This design was run with modified .lib files in place of the original ASAP7 PDK's. Gate delays, capacitances and power were changed (see the excerpt below), so these are not the results of the original ASAP7. The PDK's .lef, .gds and wire RC files are unchanged.

## src/rtl/seven_seg_if.sv

```systemverilog
// Bundle between the value producer and the seven-segment scanner:
// digit nibbles, decimal points and control strobes in, segment/anode drive out.
interface seven_seg_if #(
    parameter int NUM_DIGITS = 4
);
    logic [4*NUM_DIGITS-1:0] digits;
    logic [NUM_DIGITS-1:0]   dp_en;
    logic                    load;
    logic                    enable;
    logic                    lz_en;
    logic [7:0]              seg;
    logic [NUM_DIGITS-1:0]   an;

    modport master (
        output digits, dp_en, load, enable, lz_en,
        input  seg, an
    );

    modport slave (
        input  digits, dp_en, load, enable, lz_en,
        output seg, an
    );
endinterface

```

## src/rtl/seven_seg_scan.sv

```systemverilog
// Time-multiplexed N-digit seven-segment driver: shadow-buffered hex digits,
// per-digit decimal points, leading-zero blanking, anti-ghost gap, selectable polarity.
module seven_seg_scan #(
    parameter int NUM_DIGITS   = 4,
    parameter int CLK_DIV      = 50000,
    parameter int BLANK_CYCLES = 1,
    parameter int ACTIVE_LOW   = 1
) (
    input  logic         clk,
    input  logic         rst_n,
    seven_seg_if.slave   bus
);
    localparam int IDX_W = (NUM_DIGITS > 1) ? $clog2(NUM_DIGITS) : 1;
    localparam int DIV_W = (CLK_DIV > 1) ? $clog2(CLK_DIV) : 1;
    localparam logic [DIV_W-1:0] DIV_MAX = DIV_W'(CLK_DIV - 1);
    localparam logic [IDX_W-1:0] IDX_MAX = IDX_W'(NUM_DIGITS - 1);
    localparam logic             INV     = (ACTIVE_LOW != 0);

    logic [DIV_W-1:0]        div_cnt_reg;
    logic [IDX_W-1:0]        idx_reg;
    logic [4*NUM_DIGITS-1:0] shadow_digits_reg;
    logic [NUM_DIGITS-1:0]   shadow_dp_reg;
    logic [7:0]              seg_reg, seg_next;
    logic [NUM_DIGITS-1:0]   an_reg, an_next;

    logic [3:0]              nib [NUM_DIGITS];
    logic [NUM_DIGITS-1:0]   suppress;
    logic [NUM_DIGITS-1:0]   onehot;
    logic                    blank_done;
    logic                    active;

    function automatic logic [6:0] hex7(input logic [3:0] v);
        logic [6:0] s;
        case (v)
            4'h0: s = 7'h3F;
            4'h1: s = 7'h06;
            4'h2: s = 7'h5B;
            4'h3: s = 7'h4F;
            4'h4: s = 7'h66;
            4'h5: s = 7'h6D;
            4'h6: s = 7'h7D;
            4'h7: s = 7'h07;
            4'h8: s = 7'h7F;
            4'h9: s = 7'h6F;
            4'hA: s = 7'h77;
            4'hB: s = 7'h7C;
            4'hC: s = 7'h39;
            4'hD: s = 7'h5E;
            4'hE: s = 7'h79;
            default: s = 7'h71;
        endcase
        return s;
    endfunction

    // A digit is a leading zero when it and every more-significant nibble are
    // zero; a lit decimal point keeps it visible. Digit 0 always shows.
    for (genvar gi = 0; gi < NUM_DIGITS; gi++) begin : g_digit
        assign nib[gi]    = shadow_digits_reg[4*gi +: 4];
        assign onehot[gi] = (idx_reg == IDX_W'(gi));
        if (gi == 0) begin : g_lsd
            assign suppress[gi] = 1'b0;
        end else begin : g_upper
            assign suppress[gi] = bus.lz_en && !shadow_dp_reg[gi]
                && (shadow_digits_reg[4*NUM_DIGITS-1:4*gi] == '0);
        end
    end

    if (BLANK_CYCLES == 0) begin : g_noblank
        assign blank_done = 1'b1;
    end else begin : g_blank
        assign blank_done = (div_cnt_reg >= DIV_W'(BLANK_CYCLES));
    end

    assign active = bus.enable && blank_done && !suppress[idx_reg];

    always_comb begin
        seg_next = {8{INV}};
        an_next  = {NUM_DIGITS{INV}};
        if (active) begin
            seg_next = {shadow_dp_reg[idx_reg], hex7(nib[idx_reg])} ^ {8{INV}};
            an_next  = onehot ^ {NUM_DIGITS{INV}};
        end
    end

    always_ff @(posedge clk) begin
        if (!rst_n) begin
            div_cnt_reg       <= '0;
            idx_reg           <= '0;
            shadow_digits_reg <= '0;
            shadow_dp_reg     <= '0;
            seg_reg           <= {8{INV}};
            an_reg            <= {NUM_DIGITS{INV}};
        end else begin
            if (div_cnt_reg == DIV_MAX) begin
                div_cnt_reg <= '0;
                idx_reg     <= (idx_reg == IDX_MAX) ? '0 : idx_reg + 1'b1;
            end else begin
                div_cnt_reg <= div_cnt_reg + 1'b1;
            end
            if (bus.load) begin
                shadow_digits_reg <= bus.digits;
                shadow_dp_reg     <= bus.dp_en;
            end
            seg_reg <= seg_next;
            an_reg  <= an_next;
        end
    end

    assign bus.seg = seg_reg;
    assign bus.an  = an_reg;
endmodule

```

## src/flat_wrapper.sv

```systemverilog
// flat-port wrapper written by rule: the top's interface ports become plain ports
module seven_seg_scan_flat 
#(
    parameter int NUM_DIGITS   = 4,
    parameter int CLK_DIV      = 50000,
    parameter int BLANK_CYCLES = 1,
    parameter int ACTIVE_LOW   = 1
)
  (clk, rst_n, bus_digits, bus_dp_en, bus_load, bus_enable, bus_lz_en, bus_seg, bus_an);
  seven_seg_if #(.NUM_DIGITS(NUM_DIGITS)) bus_i ();
  input  logic clk;
  input  logic rst_n;
  input wire logic [$bits(bus_i.digits)-1:0] bus_digits;
  input wire logic [$bits(bus_i.dp_en)-1:0] bus_dp_en;
  input wire logic [$bits(bus_i.load)-1:0] bus_load;
  input wire logic [$bits(bus_i.enable)-1:0] bus_enable;
  input wire logic [$bits(bus_i.lz_en)-1:0] bus_lz_en;
  output wire logic [$bits(bus_i.seg)-1:0] bus_seg;
  output wire logic [$bits(bus_i.an)-1:0] bus_an;
  assign bus_i.digits = bus_digits;
  assign bus_i.dp_en = bus_dp_en;
  assign bus_i.load = bus_load;
  assign bus_i.enable = bus_enable;
  assign bus_i.lz_en = bus_lz_en;
  assign bus_seg = bus_i.seg;
  assign bus_an = bus_i.an;
  seven_seg_scan #(.NUM_DIGITS(NUM_DIGITS), .CLK_DIV(CLK_DIV), .BLANK_CYCLES(BLANK_CYCLES), .ACTIVE_LOW(ACTIVE_LOW)) u_core (.clk(clk), .rst_n(rst_n), .bus(bus_i));
endmodule
```

## config.mk

```make
export PLATFORM = asap7
export DESIGN_NAME = seven_seg_scan_flat
export DESIGN_NICKNAME = d
export VERILOG_FILES = /design/src/rtl/seven_seg_if.sv /design/src/rtl/seven_seg_scan.sv /design/src/flat_wrapper.sv
export SDC_FILE = /design/constraint.sdc
export NUM_CORES = 1
export LEC_CHECK = 0
export ABC_AREA = 1
export BC_NLDM_LIB_FILES = /design/modified/asap7sc7p5t_AO_RVT_FF_nldm_211120.lib /design/modified/asap7sc7p5t_INVBUF_RVT_FF_nldm_220122.lib /design/modified/asap7sc7p5t_OA_RVT_FF_nldm_211120.lib /design/modified/asap7sc7p5t_SIMPLE_RVT_FF_nldm_211120.lib /design/modified/asap7sc7p5t_SEQ_RVT_FF_nldm_220123.lib
export CAP_MARGIN = 0
export CORE_MARGIN = 1.2
export CORE_UTILIZATION = 50
export CORNER = BC
export DETAILED_ROUTE_END_ITERATION = 8
export DONT_BUFFER_PORTS = 1
export HOLD_SLACK_MARGIN = 6.0
export PLACE_DENSITY = 0.68
export SYNTH_ARGS = -nofsm -noshare
export SYNTH_HDL_FRONTEND = slang
export SYNTH_SLANG_ARGS = --single-unit
export TNS_END_PERCENT = 10
```

## constraint.sdc

```tcl
# times in ps, capacitances in fF
create_clock -name clk -period 340 [get_ports clk]
set_input_delay 102 -clock clk [delete_from_list [all_inputs] [get_ports clk]]
set_output_delay 102 -clock clk [all_outputs]
set_load 2 [all_outputs]
```

## asap7_excerpts/config.mk

```make
# Excerpt of asap7/config.mk
# The design's config.mk overrides what is set with ?=.
export DONT_USE_CELLS          = *x1p*_ASAP7* *xp*_ASAP7*
export DONT_USE_CELLS          += SDF* ICG*
export MIN_ROUTING_LAYER       ?= M2
export MIN_CLK_ROUTING_LAYER   ?= M4
export MAX_ROUTING_LAYER       ?= M7
```

## asap7_excerpts/tech.lef

```lef
# Excerpt of asap7/lef/asap7_tech_1x_201209.lef
LAYER M1
  TYPE ROUTING ;
  DIRECTION VERTICAL ;
  PITCH 0.036 ;
  WIDTH 0.018 ;
END M1
LAYER M2
  TYPE ROUTING ;
  DIRECTION HORIZONTAL ;
  WIDTH 0.018 ;
  PITCH 0.045 0.036 ;
END M2
LAYER M3
  TYPE ROUTING ;
  DIRECTION VERTICAL ;
  PITCH 0.036 ;
  WIDTH 0.018 ;
END M3
LAYER M4
  TYPE ROUTING ;
  DIRECTION HORIZONTAL ;
  PITCH 0.048 ;
  WIDTH 0.024 ;
END M4
LAYER M5
  TYPE ROUTING ;
  DIRECTION VERTICAL ;
  PITCH 0.048 ;
  WIDTH 0.024 ;
END M5
LAYER M6
  TYPE ROUTING ;
  DIRECTION HORIZONTAL ;
  PITCH 0.064 ;
  WIDTH 0.032 ;
END M6
LAYER M7
  TYPE ROUTING ;
  DIRECTION VERTICAL ;
  PITCH 0.064 ;
  WIDTH 0.032 ;
  TYPE ROUTING ;
  DIRECTION VERTICAL ;
END M7
# Excerpt of asap7/lef/asap7sc7p5t_28_R_1x_220121a.lef
SITE asap7sc7p5t
  CLASS CORE ;
  SIZE 0.054 BY 0.270 ;
END asap7sc7p5t
```

## asap7_excerpts/setRC.tcl

```tcl
# Excerpt of asap7/setRC.tcl
# kohm/um and fF/um, for estimates until the routed wires are extracted.
set_layer_rc -layer M2 -resistance 4.62311E-02 -capacitance 1.84542E-01
set_layer_rc -layer M3 -resistance 3.63251E-02 -capacitance 1.53955E-01
set_layer_rc -layer M4 -resistance 2.03083E-02 -capacitance 1.89434E-01
set_layer_rc -layer M5 -resistance 1.93005E-02 -capacitance 1.71593E-01
set_layer_rc -layer M6 -resistance 1.18619E-02 -capacitance 1.76146E-01
set_layer_rc -layer M7 -resistance 1.25311E-02 -capacitance 1.47030E-01
set_wire_rc -signal -resistance 3.23151E-02 -capacitance 1.73323E-01
set_wire_rc -clock -resistance 5.13971E-02 -capacitance 1.44549E-01
```

## asap7_excerpts/modified/cells.lib

```liberty
/* Modified .lib (not the original ASAP7 values) */
/* An excerpt, not the whole library; the values are the modified ones that the flow read. It holds,
   for a selection of cell families, the type with the most total area after synthesis (run 1). Some
   cells of the worst setup path after synthesis (run 1) are included. Delay tables are given for
   some arcs of that path, cut to the rows and columns near its slews and loads. The other tables
   are samples, cut to their first index points. All files have the units and conditions of the
   first. Everything else is left out. */
/* /design/modified/asap7sc7p5t_AO_RVT_FF_nldm_211120.lib (modified) */
library (asap7sc7p5t_AO_RVT_FF_nldm_211120) {
  delay_model : table_lookup;
  capacitive_load_unit (1,ff);
  leakage_power_unit : "1pW";
  time_unit : "1ps";
  voltage_unit : "1V";
  nom_voltage : 0.77;
  lu_table_template (delay_template_7x7_x1) {
    variable_1 : input_net_transition;
    variable_2 : total_output_net_capacitance;
  }
  cell (AO21x1_ASAP7_75t_R) {
    area : 0.08748;
    leakage_power () {
      value : 68.8927;
    }
    pin (Y) {
      direction : output;
      function : "(A1 * A2) + (B)";
      max_capacitance : 46.08;
      timing () {
        related_pin : "A1";
        timing_sense : positive_unate;
        timing_type : combinational;
        cell_rise (delay_template_7x7_x1) {
          index_1 ("5, 10");
          index_2 ("0.72, 1.44");
          values ( \
            "11.5672, 13.7011", \
            "12.3908, 14.5282" \
          );
        }
      }
    }
    pin (A1) {
      direction : input;
      capacitance : 0.731609;
      rise_capacitance : 0.731609;
      fall_capacitance : 0.721684;
    }
    pin (A2) {
      direction : input;
      capacitance : 0.748324;
      rise_capacitance : 0.748324;
      fall_capacitance : 0.748121;
    }
    pin (B) {
      direction : input;
      capacitance : 0.748666;
      rise_capacitance : 0.739645;
      fall_capacitance : 0.748666;
    }
  }
}
/* /design/modified/asap7sc7p5t_INVBUF_RVT_FF_nldm_220122.lib (modified) */
library (asap7sc7p5t_INVBUF_RVT_FF_nldm_211120) {
  lu_table_template (delay_template_7x7_x1) {
    variable_1 : input_net_transition;
    variable_2 : total_output_net_capacitance;
  }
  cell (BUFx12f_ASAP7_75t_R) {
    area : 0.26244;
    leakage_power () {
      value : 657.544;
    }
    pin (Y) {
      direction : output;
      function : "A";
      max_capacitance : 368.64;
    }
    pin (A) {
      direction : input;
      capacitance : 3.01803;
      rise_capacitance : 3.01803;
      fall_capacitance : 3.01242;
    }
  }
  cell (BUFx2_ASAP7_75t_R) {
    area : 0.0729;
    pin (Y) {
      direction : output;
      function : "A";
      max_capacitance : 92.16;
      timing () {
        related_pin : "A";
        timing_sense : positive_unate;
        timing_type : combinational;
        cell_rise (delay_template_7x7_x1) {
          index_1 ("5, 10, 20, 40");
          index_2 ("2.88, 5.76, 11.52, 23.04");
          values ( \
            "13.1768, 16.7448, 23.496, 36.7678", \
            "14.5133, 18.0834, 24.8334, 38.1015", \
            "16.8782, 20.4393, 27.1883, 40.4658", \
            "20.1701, 23.7429, 30.5563, 43.8396" \
          );
        }
      }
    }
    pin (A) {
      direction : input;
      capacitance : 0.669369;
      rise_capacitance : 0.669369;
      fall_capacitance : 0.668979;
    }
  }
  cell (INVx1_ASAP7_75t_R) {
    area : 0.04374;
    leakage_power () {
      value : 46.315;
    }
    pin (Y) {
      direction : output;
      function : "!A";
      max_capacitance : 46.08;
      timing () {
        related_pin : "A";
        timing_sense : negative_unate;
        timing_type : combinational;
        cell_rise (delay_template_7x7_x1) {
          index_1 ("5, 10, 20");
          index_2 ("0.72, 1.44");
          values ( \
            "5.50842, 7.60293", \
            "7.07598, 9.38648", \
            "9.29438, 12.3634" \
          );
        }
      }
    }
    pin (A) {
      direction : input;
      capacitance : 0.936691;
      rise_capacitance : 0.936639;
      fall_capacitance : 0.936691;
    }
  }
}
/* /design/modified/asap7sc7p5t_OA_RVT_FF_nldm_211120.lib (modified) */
library (asap7sc7p5t_OA_RVT_FF_nldm_211120) {
  lu_table_template (delay_template_7x7_x1) {
    variable_1 : input_net_transition;
    variable_2 : total_output_net_capacitance;
  }
  cell (OA21x2_ASAP7_75t_R) {
    area : 0.10206;
    leakage_power () {
      value : 80.5072;
    }
    pin (Y) {
      direction : output;
      function : "(A1 * B) + (A2 * B)";
      max_capacitance : 92.16;
      timing () {
        related_pin : "A1";
        timing_sense : positive_unate;
        timing_type : combinational;
        cell_rise (delay_template_7x7_x1) {
          index_1 ("20, 40, 80");
          index_2 ("1.44, 2.88, 5.76");
          values ( \
            "25.7044, 28.9396, 34.5219", \
            "31.008, 34.3242, 39.973", \
            "38.0474, 41.4085, 47.0084" \
          );
        }
      }
    }
    pin (A1) {
      direction : input;
      capacitance : 0.77913;
      rise_capacitance : 0.768751;
      fall_capacitance : 0.77913;
    }
    pin (A2) {
      direction : input;
      capacitance : 0.817097;
      rise_capacitance : 0.817097;
      fall_capacitance : 0.81701;
    }
    pin (B) {
      direction : input;
      capacitance : 0.801764;
      rise_capacitance : 0.801764;
      fall_capacitance : 0.792858;
    }
  }
}
/* /design/modified/asap7sc7p5t_SIMPLE_RVT_FF_nldm_211120.lib (modified) */
library (asap7sc7p5t_SIMPLE_RVT_FF_nldm_250407) {
  lu_table_template (delay_template_7x7) {
    variable_1 : input_net_transition;
    variable_2 : total_output_net_capacitance;
  }
  power_lut_template (power_template_7x7) {
    variable_1 : input_transition_time;
    variable_2 : total_output_net_capacitance;
  }
  cell (AND2x2_ASAP7_75t_R) {
    area : 0.08748;
    cell_leakage_power : 66.7143;
    leakage_power () {
      value : 66.7143;
    }
    pin (Y) {
      direction : output;
      function : "(A * B)";
      max_capacitance : 92.16;
      timing () {
        related_pin : "A";
        timing_sense : positive_unate;
        timing_type : combinational;
        cell_rise (delay_template_7x7) {
          index_1 ("5, 10, 20");
          index_2 ("1.44, 2.88, 5.76");
          values ( \
            "12.754, 14.9379, 18.7051", \
            "13.6053, 15.7871, 19.5493", \
            "15.1246, 17.318, 21.0913" \
          );
        }
      }
    }
    pin (A) {
      direction : input;
      capacitance : 0.588148;
      rise_capacitance : 0.588148;
      fall_capacitance : 0.576405;
    }
    pin (B) {
      direction : input;
      capacitance : 0.600091;
      rise_capacitance : 0.599185;
      fall_capacitance : 0.600091;
    }
  }
  cell (NAND2x1_ASAP7_75t_R) {
    area : 0.08748;
    cell_leakage_power : 48.9253;
    leakage_power () {
      value : 48.9253;
    }
    pin (Y) {
      direction : output;
      function : "(!A) + (!B)";
      max_capacitance : 46.08;
      timing () {
        related_pin : "A";
        timing_sense : negative_unate;
        timing_type : combinational;
        cell_rise (delay_template_7x7) {
          index_1 ("5, 10");
          index_2 ("0.72, 1.44, 2.88");
          values ( \
            "7.75494, 9.7572, 13.6493", \
            "9.39398, 11.4082, 15.3268" \
          );
        }
      }
      internal_power () {
        related_pin : "B";
        rise_power (power_template_7x7) {
          index_1 ("5, 10");
          index_2 ("0.72, 1.44, 2.88");
          values ( \
            "0.284891, 0.311478, 0.335805", \
            "0.259838, 0.282905, 0.309735" \
          );
        }
      }
    }
    pin (A) {
      direction : input;
      capacitance : 1.19767;
      rise_capacitance : 1.19767;
      fall_capacitance : 1.16029;
    }
    pin (B) {
      direction : input;
      capacitance : 1.19941;
      rise_capacitance : 1.19762;
      fall_capacitance : 1.19941;
    }
  }
  cell (NOR2x1_ASAP7_75t_R) {
    area : 0.08748;
    cell_leakage_power : 33.0285;
    leakage_power () {
      value : 33.0285;
    }
    pin (Y) {
      direction : output;
      function : "(!A * !B)";
      max_capacitance : 46.08;
      timing () {
        related_pin : "A";
        timing_sense : negative_unate;
        timing_type : combinational;
        cell_rise (delay_template_7x7) {
          index_1 ("5, 10");
          index_2 ("0.72, 1.44, 2.88");
          values ( \
            "4.8051, 6.14292, 8.75952", \
            "5.6682, 7.04872, 9.67841" \
          );
        }
      }
      internal_power () {
        related_pin : "B";
        rise_power (power_template_7x7) {
          index_1 ("5, 10, 20");
          index_2 ("0.72, 1.44");
          values ( \
            "0.775093, 0.793006", \
            "0.755178, 0.770033", \
            "0.751659, 0.759196" \
          );
        }
      }
    }
    pin (A) {
      direction : input;
      capacitance : 1.13302;
      rise_capacitance : 1.09486;
      fall_capacitance : 1.13302;
    }
    pin (B) {
      direction : input;
      capacitance : 1.14836;
      rise_capacitance : 1.14836;
      fall_capacitance : 1.14632;
    }
  }
  cell (OR4x1_ASAP7_75t_R) {
    area : 0.10206;
    cell_leakage_power : 73.7533;
    leakage_power () {
      value : 73.7533;
    }
    pin (Y) {
      direction : output;
      function : "(A) + (B) + (C) + (D)";
      max_capacitance : 46.08;
      timing () {
        related_pin : "A";
        timing_sense : positive_unate;
        timing_type : combinational;
        cell_rise (delay_template_7x7) {
          index_1 ("5, 10");
          index_2 ("0.72, 1.44");
          values ( \
            "7.8539, 9.47552", \
            "8.97608, 10.5997" \
          );
        }
      }
    }
    pin (A) {
      direction : input;
      capacitance : 0.821163;
      rise_capacitance : 0.821163;
      fall_capacitance : 0.819225;
    }
    pin (B) {
      direction : input;
      capacitance : 0.767056;
      rise_capacitance : 0.75268;
      fall_capacitance : 0.767056;
    }
    pin (C) {
      direction : input;
      capacitance : 0.765418;
      rise_capacitance : 0.749583;
      fall_capacitance : 0.765418;
    }
    pin (D) {
      direction : input;
      capacitance : 0.788054;
      rise_capacitance : 0.770838;
      fall_capacitance : 0.788054;
    }
  }
  cell (XOR2x2_ASAP7_75t_R) {
    area : 0.16038;
    cell_leakage_power : 116.713;
    leakage_power () {
      value : 116.713;
    }
    pin (Y) {
      direction : output;
      function : "(A * !B) + (!A * B)";
      max_capacitance : 92.16;
      timing () {
        related_pin : "A";
        timing_sense : non_unate;
        timing_type : combinational;
        cell_rise (delay_template_7x7) {
          index_1 ("5, 10, 20");
          index_2 ("1.44, 2.88, 5.76");
          values ( \
            "19.9503, 22.183, 25.9839", \
            "21.2175, 23.4539, 27.254", \
            "23.4215, 25.6597, 29.4622" \
          );
        }
      }
    }
    pin (A) {
      direction : input;
      capacitance : 1.27466;
      rise_capacitance : 1.17596;
      fall_capacitance : 1.27466;
    }
    pin (B) {
      direction : input;
      capacitance : 1.38463;
      rise_capacitance : 1.38463;
      fall_capacitance : 1.37626;
    }
  }
}
/* /design/modified/asap7sc7p5t_SEQ_RVT_FF_nldm_220123.lib (modified) */
library (asap7sc7p5t_SEQ_RVT_FF_nldm_220123) {
  lu_table_template (delay_template_7x7) {
    variable_1 : input_net_transition;
    variable_2 : total_output_net_capacitance;
  }
  power_lut_template (passive_power_template_7x1) {
    variable_1 : input_transition_time;
  }
  cell (DFFHQNx1_ASAP7_75t_R) {
    area : 0.2916;
    leakage_power () {
      value : 122.065;
    }
    pin (QN) {
      direction : output;
      function : "IQN";
      max_capacitance : 46.08;
      timing () {
        related_pin : "CLK";
        timing_sense : non_unate;
        timing_type : rising_edge;
        cell_rise (delay_template_7x7) {
          index_1 ("5, 10");
          index_2 ("0.72, 1.44");
          values ( \
            "31.7296, 34.861", \
            "33.2081, 36.3021" \
          );
        }
      }
    }
    pin (CLK) {
      direction : input;
      capacitance : 0.589871;
      rise_capacitance : 0.584717;
      fall_capacitance : 0.589871;
      internal_power () {
        when : "(!D * !QN)";
        fall_power (passive_power_template_7x1) {
          index_1 ("5, 10");
          values ( \
            "1.00731, 0.999183" \
          );
        }
      }
    }
    pin (D) {
      direction : input;
      capacitance : 0.702125;
      rise_capacitance : 0.702125;
      fall_capacitance : 0.699759;
    }
    ff (IQN,IQNN) {
      clocked_on : "CLK";
      next_state : "!D";
    }
  }
}
```

Results with the modified .lib:
==> Word level (Yosys, flattened, before mapping) <==
Memory sizes are Yosys's and may differ from the RTL's.
Index checks and enable logic that the tools add are counted.
{ "totals": {"register_bits": 50, "romBits": 112, "in_bits": 25, "out_inout_bits": 12, "word_cells": 47, "n_memories": 1} }
{ "classes": {"n_addsub": 2, "order_cmp": 3, "eq_ne": 4, "muxes": 9, "n_bitwise": 4, "n_reduce_logical": 18} }
{ "mem_list": {"columns": ["memory", "depth", "width", "read_ports", "rd_clocked_by_memory_dff", "write_ports", "line", "text"], "rows": [
  ["(name not given)", 16, 7, 1, 0, 0, "seven_seg_scan.sv:34", "case (v)"]
]} }
{ "ops": {"columns": ["cell", "count"], "rows": [
  ["$add A16 B1 Y16 const B", 1],
  ["$eq A16 B16 Y1 const B", 1],
  ["$ge A16 B1 Y1 const B", 1],
  ["$logic_not A12 Y1", 1],
  ["$bmux W4 S2", 1],
  ["$logic_and A1 B1 Y1", 8],
  ["$logic_not A8 Y1", 1],
  ["$mux W4", 2],
  ["$not A8 Y8", 1],
  ["$mux W7", 1],
  ["$bmux W1 S2", 2],
  ["$eq A2 B2 Y1 const B", 2],
  ["$logic_not A1 Y1", 4],
  ["$logic_not A4 Y1", 1],
  ["$not A4 Y4", 1],
  ["$ge A3 B3 Y1 const B", 1],
  ["$lt A2 B3 Y1 const B", 1],
  ["$not A2 Y3", 1],
  ["$add A2 B1 Y2 const B", 1],
  ["$eq A2 B1 Y1 const B", 1],
  ["$logic_not A2 Y1", 1],
  ["$mux W1", 2],
  ["$mux W2", 1],
  ["$reduce_and A2 Y1", 1],
  ["2 further kinds", 2]
]} }

==> Longest topological paths before layout <==
Gate-level depths: netlist (run 1).
{ "logic_depth": {"ltp_word": 9, "mapped_depth": 13, "mapped_depth_nobuf": 11} }

==> Least setup slack after synthesis (run 1) <==
OpenSTA, ideal clock, no wires.
{ "synth_timing": {"path_type": "input-to-reg", "startpoint": "input bus_load", "endpoint": "register u_core.shadow_digits_reg[10]", "setup_ps": 14.4, "t_arrival_ps": 180.9, "required_time_ps": 325.6, "slack_ps": 144.7, "stages": 4, "path_buffers": 2, "path_cell_list": "INVx1 > BUFx2 > BUFx2 > OA21x2"} }
{ "synth_lines": {"columns": ["element", "line", "text"], "rows": [
  ["start, declared", "flat_wrapper.sv:15", "input wire logic [$bits(bus_i.load)-1:0] bus_load;"],
  ["end signal, assigned", "seven_seg_scan.sv:101", "shadow_digits_reg <= bus.digits;"],
  ["end, declared", "seven_seg_scan.sv:21", "logic [4*NUM_DIGITS-1:0] shadow_digits_reg;"]
]} }
No word-level cell between the ends.

==> Worst setup path in the final report (run 1) <==
{ "layout_timing": {"startpoint": "register u_core.idx_reg[1]", "endpoint": "register u_core.seg_reg[2], in the netlist u_core.bus.seg[2]"} }
{ "layout_between": {"elab_chain_len": 7, "word_cells_on_any_way": 12, "cone_classes": "mux: 6; bitwise: 2; reduce/logical: 3; memory: 1"} }
{ "layout_lines": {"columns": ["element", "line", "text"], "rows": [
  ["start, declared", "seven_seg_scan.sv:20", "logic [IDX_W-1:0] idx_reg;"],
  ["start signal, assigned", "seven_seg_scan.sv:96", "idx_reg <= (idx_reg == IDX_MAX) ? '0 : idx_reg + 1'b1;"],
  ["$not A2 Y3 (implied by the code)", "seven_seg_scan.sv:80", "seg_next = {shadow_dp_reg[idx_reg], hex7(nib[idx_reg])} ^ {8{INV}};"],
  ["$bmux W4 S2", "seven_seg_scan.sv:80", null],
  ["$mux W4 (implied by the code) (2 in series)", "seven_seg_scan.sv:80", null],
  ["$mem_v2 Z16 W7", null, null],
  ["$mux W7", "seven_seg_scan.sv:79", "if (active) begin"],
  ["$not A8 Y8 (no line)", null, null],
  ["end signal, assigned", "seven_seg_scan.sv:91", "seg_reg <= {8{INV}};"],
  ["end signal, assigned", "seven_seg_scan.sv:104", "seg_reg <= seg_next;"],
  ["end, declared", "seven_seg_scan.sv:23", "logic [7:0] seg_reg, seg_next;"]
]} }
Several ways; a longest one is shown, not always the timed one. The select of a mux whose other input is x is not followed.
A chain may end at the register's enable or synchronous reset.

==> The excerpt's cells in the synthesized netlist (run 1) <==
{ "synth_cells_by_type": {"columns": ["lib_cell", "count", "total_area_um2"], "rows": [
  ["DFFHQNx1", 50, 14.580],
  ["NOR2x1", 83, 7.261],
  ["NAND2x1", 29, 2.537],
  ["OA21x2", 23, 2.347],
  ["INVx1", 43, 1.881],
  ["AND2x2", 12, 1.050],
  ["BUFx12f", 4, 1.050],
  ["XOR2x2", 5, 0.802],
  ["BUFx2", 6, 0.437],
  ["OR4x1", 4, 0.408],
  ["AO21x1", 3, 0.262],
  ["types not in the excerpt (18)", 84, 11.300],
  ["total", 346, 43.915]
]} }

==> Worst setup path after synthesis (run 1), arc by arc <==
OpenSTA, ideal clock, no wires.
{ "synth_path_start": {"path_type": "input-to-reg", "port_arrival_ps": 102.0} }
{ "synth_path_arcs": {"columns": ["lib_cell", "arc", "edge_in_out", "input_slew_ps", "fanout", "load_cap_fF", "arc_delay_ps"], "rows": [
  ["INVx1", "A -> Y", "fall -> rise", 0.0, 2, 1.34, 5.6],
  ["BUFx2", "A -> Y", "rise -> rise", 9.4, 10, 11.02, 24.1],
  ["BUFx2", "A -> Y", "rise -> rise", 30.8, 10, 7.69, 24.5],
  ["OA21x2", "A1 -> Y", "rise -> rise", 22.6, 1, 0.70, 24.7]
]} }
{ "synth_capture": {"t_arrival_ps": 180.9, "required_time_ps": 325.6, "slack_ps": 144.7} }

Results with the modified .lib:
==> results of run 1 <==
-- final timing paths --
check	from	to	slack, ps	depth (start not counted)
max	u_core.idx_reg[1]	u_core.bus.seg[2]	114	9
min	u_core.div_cnt_reg[0]	u_core.div_cnt_reg[0]	42	1
max reg2reg	u_core.idx_reg[1]	u_core.bus.seg[2]	114	9
min reg2reg	u_core.div_cnt_reg[0]	u_core.div_cnt_reg[0]	42	1
-- layout by cell type (no fill, tap or decap), types with 3 or more instances in the layout --
cell and n:
AND2x2_ASAP7_75t_R 12, AND3x1_ASAP7_75t_R 8, AO21x1_ASAP7_75t_R 3, BUFx2_ASAP7_75t_R 6, DFFHQNx1_ASAP7_75t_R 50, INVx1_ASAP7_75t_R 43, NAND2x1_ASAP7_75t_R 29, NAND2x2_ASAP7_75t_R 15
NOR2x1_ASAP7_75t_R 83, NOR2x2_ASAP7_75t_R 14, NOR3x1_ASAP7_75t_R 20, OA211x2_ASAP7_75t_R 9, OA21x2_ASAP7_75t_R 23, OR4x1_ASAP7_75t_R 4, XOR2x2_ASAP7_75t_R 5
-- through the flow --
step | hold WS (ps) | setup WS [ps] | cell area [µm²] | util
3_5_place_dp | 40.4 | 107 | 44.4 | 0.521
4_1_cts | 41.6 | 114 | 45.2 | 0.530
3_3_place_gp | 39.9 | 108 | 44.4 | 0.521
5_1_grt | 43.9 | 107 | 45.2 | 0.530
6_report | 41.6 | 114 | 45.2 | 0.530
2_1_floorplan | 38.7 | 145 | 43.9 | -
-- area by class of cell --
| type | count | area (µm²) |
|---|---|---|
| Tap cell | 68 | 1.98 |
| Inverter | 49 | 2.36 |
| Clock buffer | 7 | 0.758 |
| Fill cell | 480 | 40.1 |
| Sequential cell | 50 | 14.6 |
| Timing Repair Buffer | 2 | 0.175 |
| Multi-Input combinational cell | 236 | 25.3 |
-- logic make-up (layout without fill, tap and decap cells) --
group	Yosys count	in the layout	share of synthesized area
AND/OR/NAND/NOR	191	191	0.457
flip-flops	50	50	0.332
AO/OA/AOI/OAI	38	38	0.0940
buffers and inverters	60	58	0.0910
XOR/XNOR	7	7	0.0259
-- worst reg2reg max path: cells and delay by family, from the launching register on --
kind / cells / stage delay [ps]
compound gates: 1 / 7
buf+inv: 1 / 28
flops: 1 / 80
simple gates: 7 / 100
-- layer usage --
layer,routed length (µm),up-vias
M2,284,1229
M1,-,1060
M6,0,0
M7,0,-
M5,23,0
M3,266,84
M4,52,17
-- power breakdown --
group          total, mW  switching [mW]  internal (mW)
clock network      0.129          0.0777         0.0509
registers          0.328         0.00956          0.319
logic             0.0825          0.0443         0.0381
==> run_results.csv, run 1 <==
group,metric,value,unit
clocking,post_cts.repair.setup_buffers,0,
yosys,synth_largest_area_cell,"DFFHQNx1_ASAP7_75t_R",
global_routing,grt.busiest_layer,"M2",
sta,timing.final.max_slew_violations,0,
yosys,yosysWarningCount,1,
global_routing,grt.m4_usage,0.0268,
pwr,peakVddDrop,0.00255,V
worst_hold_path,min-delay-path-class,"reg -> reg",
global_routing,overflow,0,
worst_setup_path,crit_family,"simple AND/OR/NAND/NOR gates",
clocking,cts_resized,0,
sta,fin_tns_setup,0,ps
yosys,register_area_share_after_synthesis,0.332,
sta,final.setup_skew,3.86,ps
clocking,cts_hold_buffers_added,0,
pwr,totalPowerFinal,0.539,mW
sta,period_share,0.665,
worst_setup_path,critical_path.max_fanout,12,
worst_setup_path,cells_traversed_along_the_worst_timing_path,"INVx5 -> NOR2x2 -> AND2x2 -> AOI21x1 -> NOR2x1 -> NOR2x1 -> NOR2x1 -> NOR2x2 -> NAND2x1",
placed_design,dp.cells,405,
sta,fmax,4.42,GHz
yosys,post_synthesis_instance_total,346,
worst_setup_path,timing_worst_setup_path_type,"reg -> reg",
detailed_routing,finalWirelength,627,µm
worst_setup_path,worst_ep_arrival_time,252,ps
yosys,fraction_of_synthesis_flops_using_an_asynchronous_set_or_reset_pin,0,
sta,min_period,226,ps
floorplanning,start_util,0.515,
placed_design,place_hpwl,496,µm
placed_design,numPortBuffers,0,
detailed_routing,drt_pass1_iterations,2,
final_layout,final_layout_size_suffix_gt1_frac,0.288,
yosys,synthFlopType,"DFFHQNx1_ASAP7_75t_R",
final_layout,nets_finish,369,
sta,maxSlewHeadroom,0.668,
floorplanning,floorplan.die.width,11.8,µm
yosys,post-synth-top-area-fraction,0.332,
yosys,syn_area,43.9,µm²
detailed_routing,vias,2390,
yosys,dominant_cells_by_area_after_synthesis,"DFFHQNx1_ASAP7_75t_R, NOR2x1_ASAP7_75t_R, NOR3x1_ASAP7_75t_R",
final_layout,n_antenna_cell,0,
detailed_routing,wl_per_cell,1.52,µm
worst_setup_path,crit_path_top_delay_cell,"DFFHQNx1_ASAP7_75t_R",
sta,grt_setup_unrepaired,"no",
global_routing,largest_net_degree_at_the_start_of_global_routing,24,
yosys,post_synth_num_cell_types,29,
floorplanning,die_h,11.8,µm
floorplanning,core_area,85.3,µm²
worst_setup_path,worstPathRequired,366,ps
global_routing,grt_usage,0.0583,
worst_setup_path,crit_path_start_kind,"flip-flop",
global_routing,globalRoutem3Util,0.105,
clocking,cts_root_buffer,"BUFx2_ASAP7_75t_R",
clocking,worstSkewPairLatency,38,ps
pwr,static-leakage-power,21.9,nW
worst_setup_path,worst_setup_path_end_kind,"flip-flop",
run_status,status,"finished clean",
clocking,tritoncts,"done",
worst_setup_path,cp_common_cell,"NOR2x1_ASAP7_75t_R",
yosys,synth_area_per_cell,0.127,µm²
final_layout,area_growth_syn_to_layout,2.92,%
global_routing,grt_pass1_wl,1060,µm
sta,report.final.setup_viol,0,
job,maxCapViolations,0,
yosys,postSynthRegisterBits,50,
floorplanning,top_level_ports,37,
worst_setup_path,cpPeakStageDelay,80,ps
sta,report.final.hold_viol_count,0,
final_layout,layoutNonFillerInstCount,412,
floorplanning,fp.dieArea,139,µm²
clocking,max-clock-path-buffers,2,
global_routing,number_of_global_route_vias_before_repair,2353,
detailed_routing,route.detailed.drc,0,
pwr,p_per_area,11900,nW/µm²
worst_setup_path,critical_path_buf_inv_count,1,
placed_design,replace_congestion,0.540,
clocking,cts.sink_count,50,
detailed_routing,antenna_violating_nets_post_route,0,
global_routing,grtUsagem2,0.137,
clocking,clk_transition_reported_paths,31,ps
clocking,cts_htree_levels,2,
clocking,total_clock_buffers_created_by_cts,5,
yosys,mappedNetlistNets,371,
yosys,synthMostInstantiatedCell,"NOR2x1_ASAP7_75t_R",
sta,tightestPinTransition,106,ps
yosys,synth_top_cells_by_count,"NOR2x1_ASAP7_75t_R, DFFHQNx1_ASAP7_75t_R, INVx1_ASAP7_75t_R, NAND2x1_ASAP7_75t_R, OA21x2_ASAP7_75t_R",
detailed_routing,vias_per_cell,5.80,
detailed_routing,drt_first_iter_violations,34,
floorplanning,placementRows,34,
No activity file was read; power rests on OpenSTA's default activity.
==> inputs of run 2 (changes only) <==
Settings changed: ABC_AREA 1 to 0, PLACE_DENSITY 0.68 to 0.7.
Clock period 340 ps to 190 ps, I/O delays scaled along.
Results with the modified .lib:
==> run_results.csv, run 2 <==
group,metric,value,unit
yosys,synthFlopType,"DFFHQNx1_ASAP7_75t_R",
worst_setup_path,worstPathRequired,229,ps
global_routing,grt_usage,0.0614,
floorplanning,top_level_ports,37,
yosys,yosys.area_share.simple,0.307,
pwr,p_per_area,25300,nW/µm²
pwr,peakVddDrop,0.00527,V
detailed_routing,finalWirelength,546,µm
sta,fmax,5.25,GHz
detailed_routing,vias_per_cell,6.63,
sta,min_period,191,ps
clocking,total_clock_buffers_created_by_cts,5,
yosys,yosysWarningCount,1,
yosys,synth_compound_area_frac,0.167,
final_layout,n_antenna_cell,0,
yosys,synth_comb_area_leader,"simple AND/OR/NAND/NOR gates",
yosys,mappedNetlistNets,283,
final_layout,num-fill-cells,354,
global_routing,grt_pass1_wl,910,µm
sta,finalWorstSetupSlack,-0.542,ps
final_layout,final_layout_size_suffix_gt1_frac,0.349,
yosys,dominant_cells_by_area_after_synthesis,"DFFHQNx1_ASAP7_75t_R, NAND2x1_ASAP7_75t_R, OA211x2_ASAP7_75t_R",
worst_setup_path,crit_path_start_kind,"flip-flop",
worst_setup_path,crit_path_top_delay_cell,"DFFHQNx1_ASAP7_75t_R",
yosys,fraction_of_synthesis_flops_using_an_asynchronous_set_or_reset_pin,0,
final_layout,layout.cell_area.non_filler,37.5,µm²
detailed_routing,routed-wl-m4,57,µm
yosys,post_synthesis_instance_total,258,
floorplanning,start_util,0.529,
clocking,worstSkewPairLatency,40,ps
run_status,failed_checks,"setup timing",
sta,timing.final.max_slew_violations,0,
clocking,cts_root_buffer,"BUFx2_ASAP7_75t_R",
floorplanning,placementRows,29,
pwr,static-leakage-power,22.4,nW
clocking,clk_transition_reported_paths,35,ps
job,maxCapViolations,0,
clocking,cts.sink_count,50,
worst_hold_path,min-delay-path-class,"in -> reg",
worst_setup_path,cells_traversed_along_the_worst_timing_path,"BUFx6f -> NAND2x1 -> OA211x2 -> AO21x2 -> OA211x2 -> OR3x1",
worst_setup_path,worst_setup_path_end_kind,"flip-flop",
yosys,syn_area,33.8,µm²
global_routing,number_of_global_route_vias_before_repair,2054,
detailed_routing,drt_first_iter_violations,45,
detailed_routing,wl_per_cell,1.64,µm
sta,report.final.hold_viol_count,0,
yosys,register_area_share_after_synthesis,0.432,
placed_design,replace_congestion,0.558,
sta,tightestPinTransition,43.9,ps
sta,final.setup_skew,5.52,ps
worst_setup_path,cp_common_cell,"OA211x2_ASAP7_75t_R",
detailed_routing,top_layer,"M5",
detailed_routing,drt-m2-wl,239,µm
sta,fin_tns_setup,-0.749,ps
yosys,postSynthRegisterBits,50,
floorplanning,die_h,10.6,µm
clocking,cts_hold_buffers_added,0,
clocking,max-clock-path-buffers,2,
worst_setup_path,critical_path_buf_inv_count,1,
sta,maxSlewHeadroom,0.863,
worst_setup_path,worst_ep_arrival_time,229,ps
detailed_routing,route.detailed.drc,0,
worst_setup_path,worst_r2r_path_depth,6,
run_status,status,"complete, but fails checks",
worst_setup_path,crit_start,"u_core.idx_reg[1]",
sta,period_share,1.00,
worst_setup_path,cp.depth,6,
placed_design,numPortBuffers,0,
clocking,cts_htree_levels,2,
global_routing,overflow,0,
pwr,totalPowerFinal,0.949,mW
worst_setup_path,setup.reg_to_reg.worst_slack,-0.5,ps
detailed_routing,vias,2207,
floorplanning,core_area,63.8,µm²
yosys,synthMostInstantiatedCell,"DFFHQNx1_ASAP7_75t_R",
clocking,tritoncts,"done",
detailed_routing,antenna_violating_nets_post_route,0,
final_layout,nets_finish,299,
worst_setup_path,crit_path_end,"u_core.bus.seg[2]",
placed_design,place_hpwl,417,µm
yosys,post-synth-top-area-fraction,0.432,
final_layout,layout.cells.most_common_list,"DFFHQNx1_ASAP7_75t_R, NAND2x1_ASAP7_75t_R, OA211x2_ASAP7_75t_R, AND3x1_ASAP7_75t_R, INVx1_ASAP7_75t_R",
sta,grt_setup_unrepaired,"yes",
worst_setup_path,timing_worst_setup_path_type,"reg -> reg",
placed_design,pre_cts_ws,1.61,ps
worst_setup_path,crit_family,"compound AO/OA/AOI/OAI gates",
detailed_routing,drt_pass1_iterations,4,
yosys,synthAdderAreaFrac,0.00388,
global_routing,largest_net_degree_at_the_start_of_global_routing,30,
floorplanning,fp.dieArea,113,µm²
floorplanning,floorplan.die.width,10.6,µm
final_layout,mostFrequentLayoutCell,"DFFHQNx1_ASAP7_75t_R",
final_layout,area_growth_syn_to_layout,11.0,%
worst_setup_path,critical_path.reg2reg.endpoint,"u_core.bus.seg[2]",
yosys,synth_area_per_cell,0.131,µm²
worst_setup_path,cpPeakStageDelay,48,ps
worst_setup_path,critical_path.max_fanout,8,
detailed_routing,m3_wirelength,229,µm
yosys,synth_largest_area_cell,"DFFHQNx1_ASAP7_75t_R",
sta,report.final.setup_viol,2,
yosys,synth_xor_xnor_area_share,0.0237,
worst_setup_path,crit-reg2reg-launch,"u_core.idx_reg[1]",
placed_design,placedInstanceArea,36.4,µm²
yosys,synth_top_cells_by_count,"DFFHQNx1_ASAP7_75t_R, NAND2x1_ASAP7_75t_R, OA211x2_ASAP7_75t_R, AND3x1_ASAP7_75t_R, INVx1_ASAP7_75t_R",
yosys,post_synth_num_cell_types,29,
-- run 2: where the power goes --
part / total [mW] / internal (mW) / switching [mW]
Combinational: 0.106 / 0.0577 / 0.0482
Clock: 0.256 / 0.104 / 0.152
Sequential: 0.587 / 0.572 / 0.0153
Total: 0.949 / 0.733 / 0.216
-- run 2: how the worst min path moves through the flow --
stage | startpoint | slack [ps] | endpoint | cells after the start
floorplan | u_core.div_cnt_reg[7] | 43 | u_core.div_cnt_reg[7] | 2
global placement | u_core.div_cnt_reg[13] | 46 | u_core.div_cnt_reg[13] | 2
detailed placement | u_core.div_cnt_reg[13] | 45 | u_core.div_cnt_reg[13] | 2
CTS | rst_n | 13 | u_core.div_cnt_reg[1] | 1
global route | rst_n | 13 | u_core.div_cnt_reg[4] | 1
finish | rst_n | 16 | u_core.div_cnt_reg[2] | 1
-- run 2: cell families after synthesis --
logic type	Yosys count
AOI/OAI and AO/OA	49
and+or+nand+nor	115
DFF	50
xor gates and xnor gates	5
adders and majority gates	1
buffers and inverters	38
-- run 2: metrics by stage --
| step | instances | util | hold WS (ps) |
|---|---|---|---|
| 6_report | 333 | 0.588 | 16.3 |
| 5_1_grt | 333 | 0.588 | 13.2 |
| 4_1_cts | 332 | 0.584 | 12.9 |
| 3_5_place_dp | 324 | 0.570 | 45.4 |
| 3_3_place_gp | 324 | 0.570 | 45.6 |
| 2_1_floorplan | 258 | - | 43.0 |
-- run 2: what timing repair did --
item | 4_1_cts | 5_1_grt
hold endpoints to repair | 0 | 0
resized for setup | 0 | 3
endpoints found under the setup margin | 0 | 7
setup buffers | 0 | 0
-- run 2: layout make-up --
cell class	instances	area, µm²	share of cell area
multi-input cells	170	17.1	0.455
flip-flops and latches	50	14.6	0.389
repair buffers	23	2.17	0.0579
well taps	58	1.69	0.0451
inverters	24	1.08	0.0288
clock buffers	7	0.802	0.0214
clock inverters	1	0.102	0.00272
-- run 2: worst reg2reg max path, delay by kind of cell, from the launching register on --
kind | cells | stage delay (ps)
simple gates | 2 | 23
flops | 1 | 48
compound gates | 3 | 101
buf+inv | 1 | 18
-- run 2: routing by layer --
layer	up-vias	global-route usage
M3	116	0.105
M4	16	0.0339
M6	0	0
M1	923	-
M5	0	0.0183
M7	-	0
M2	1152	0.145
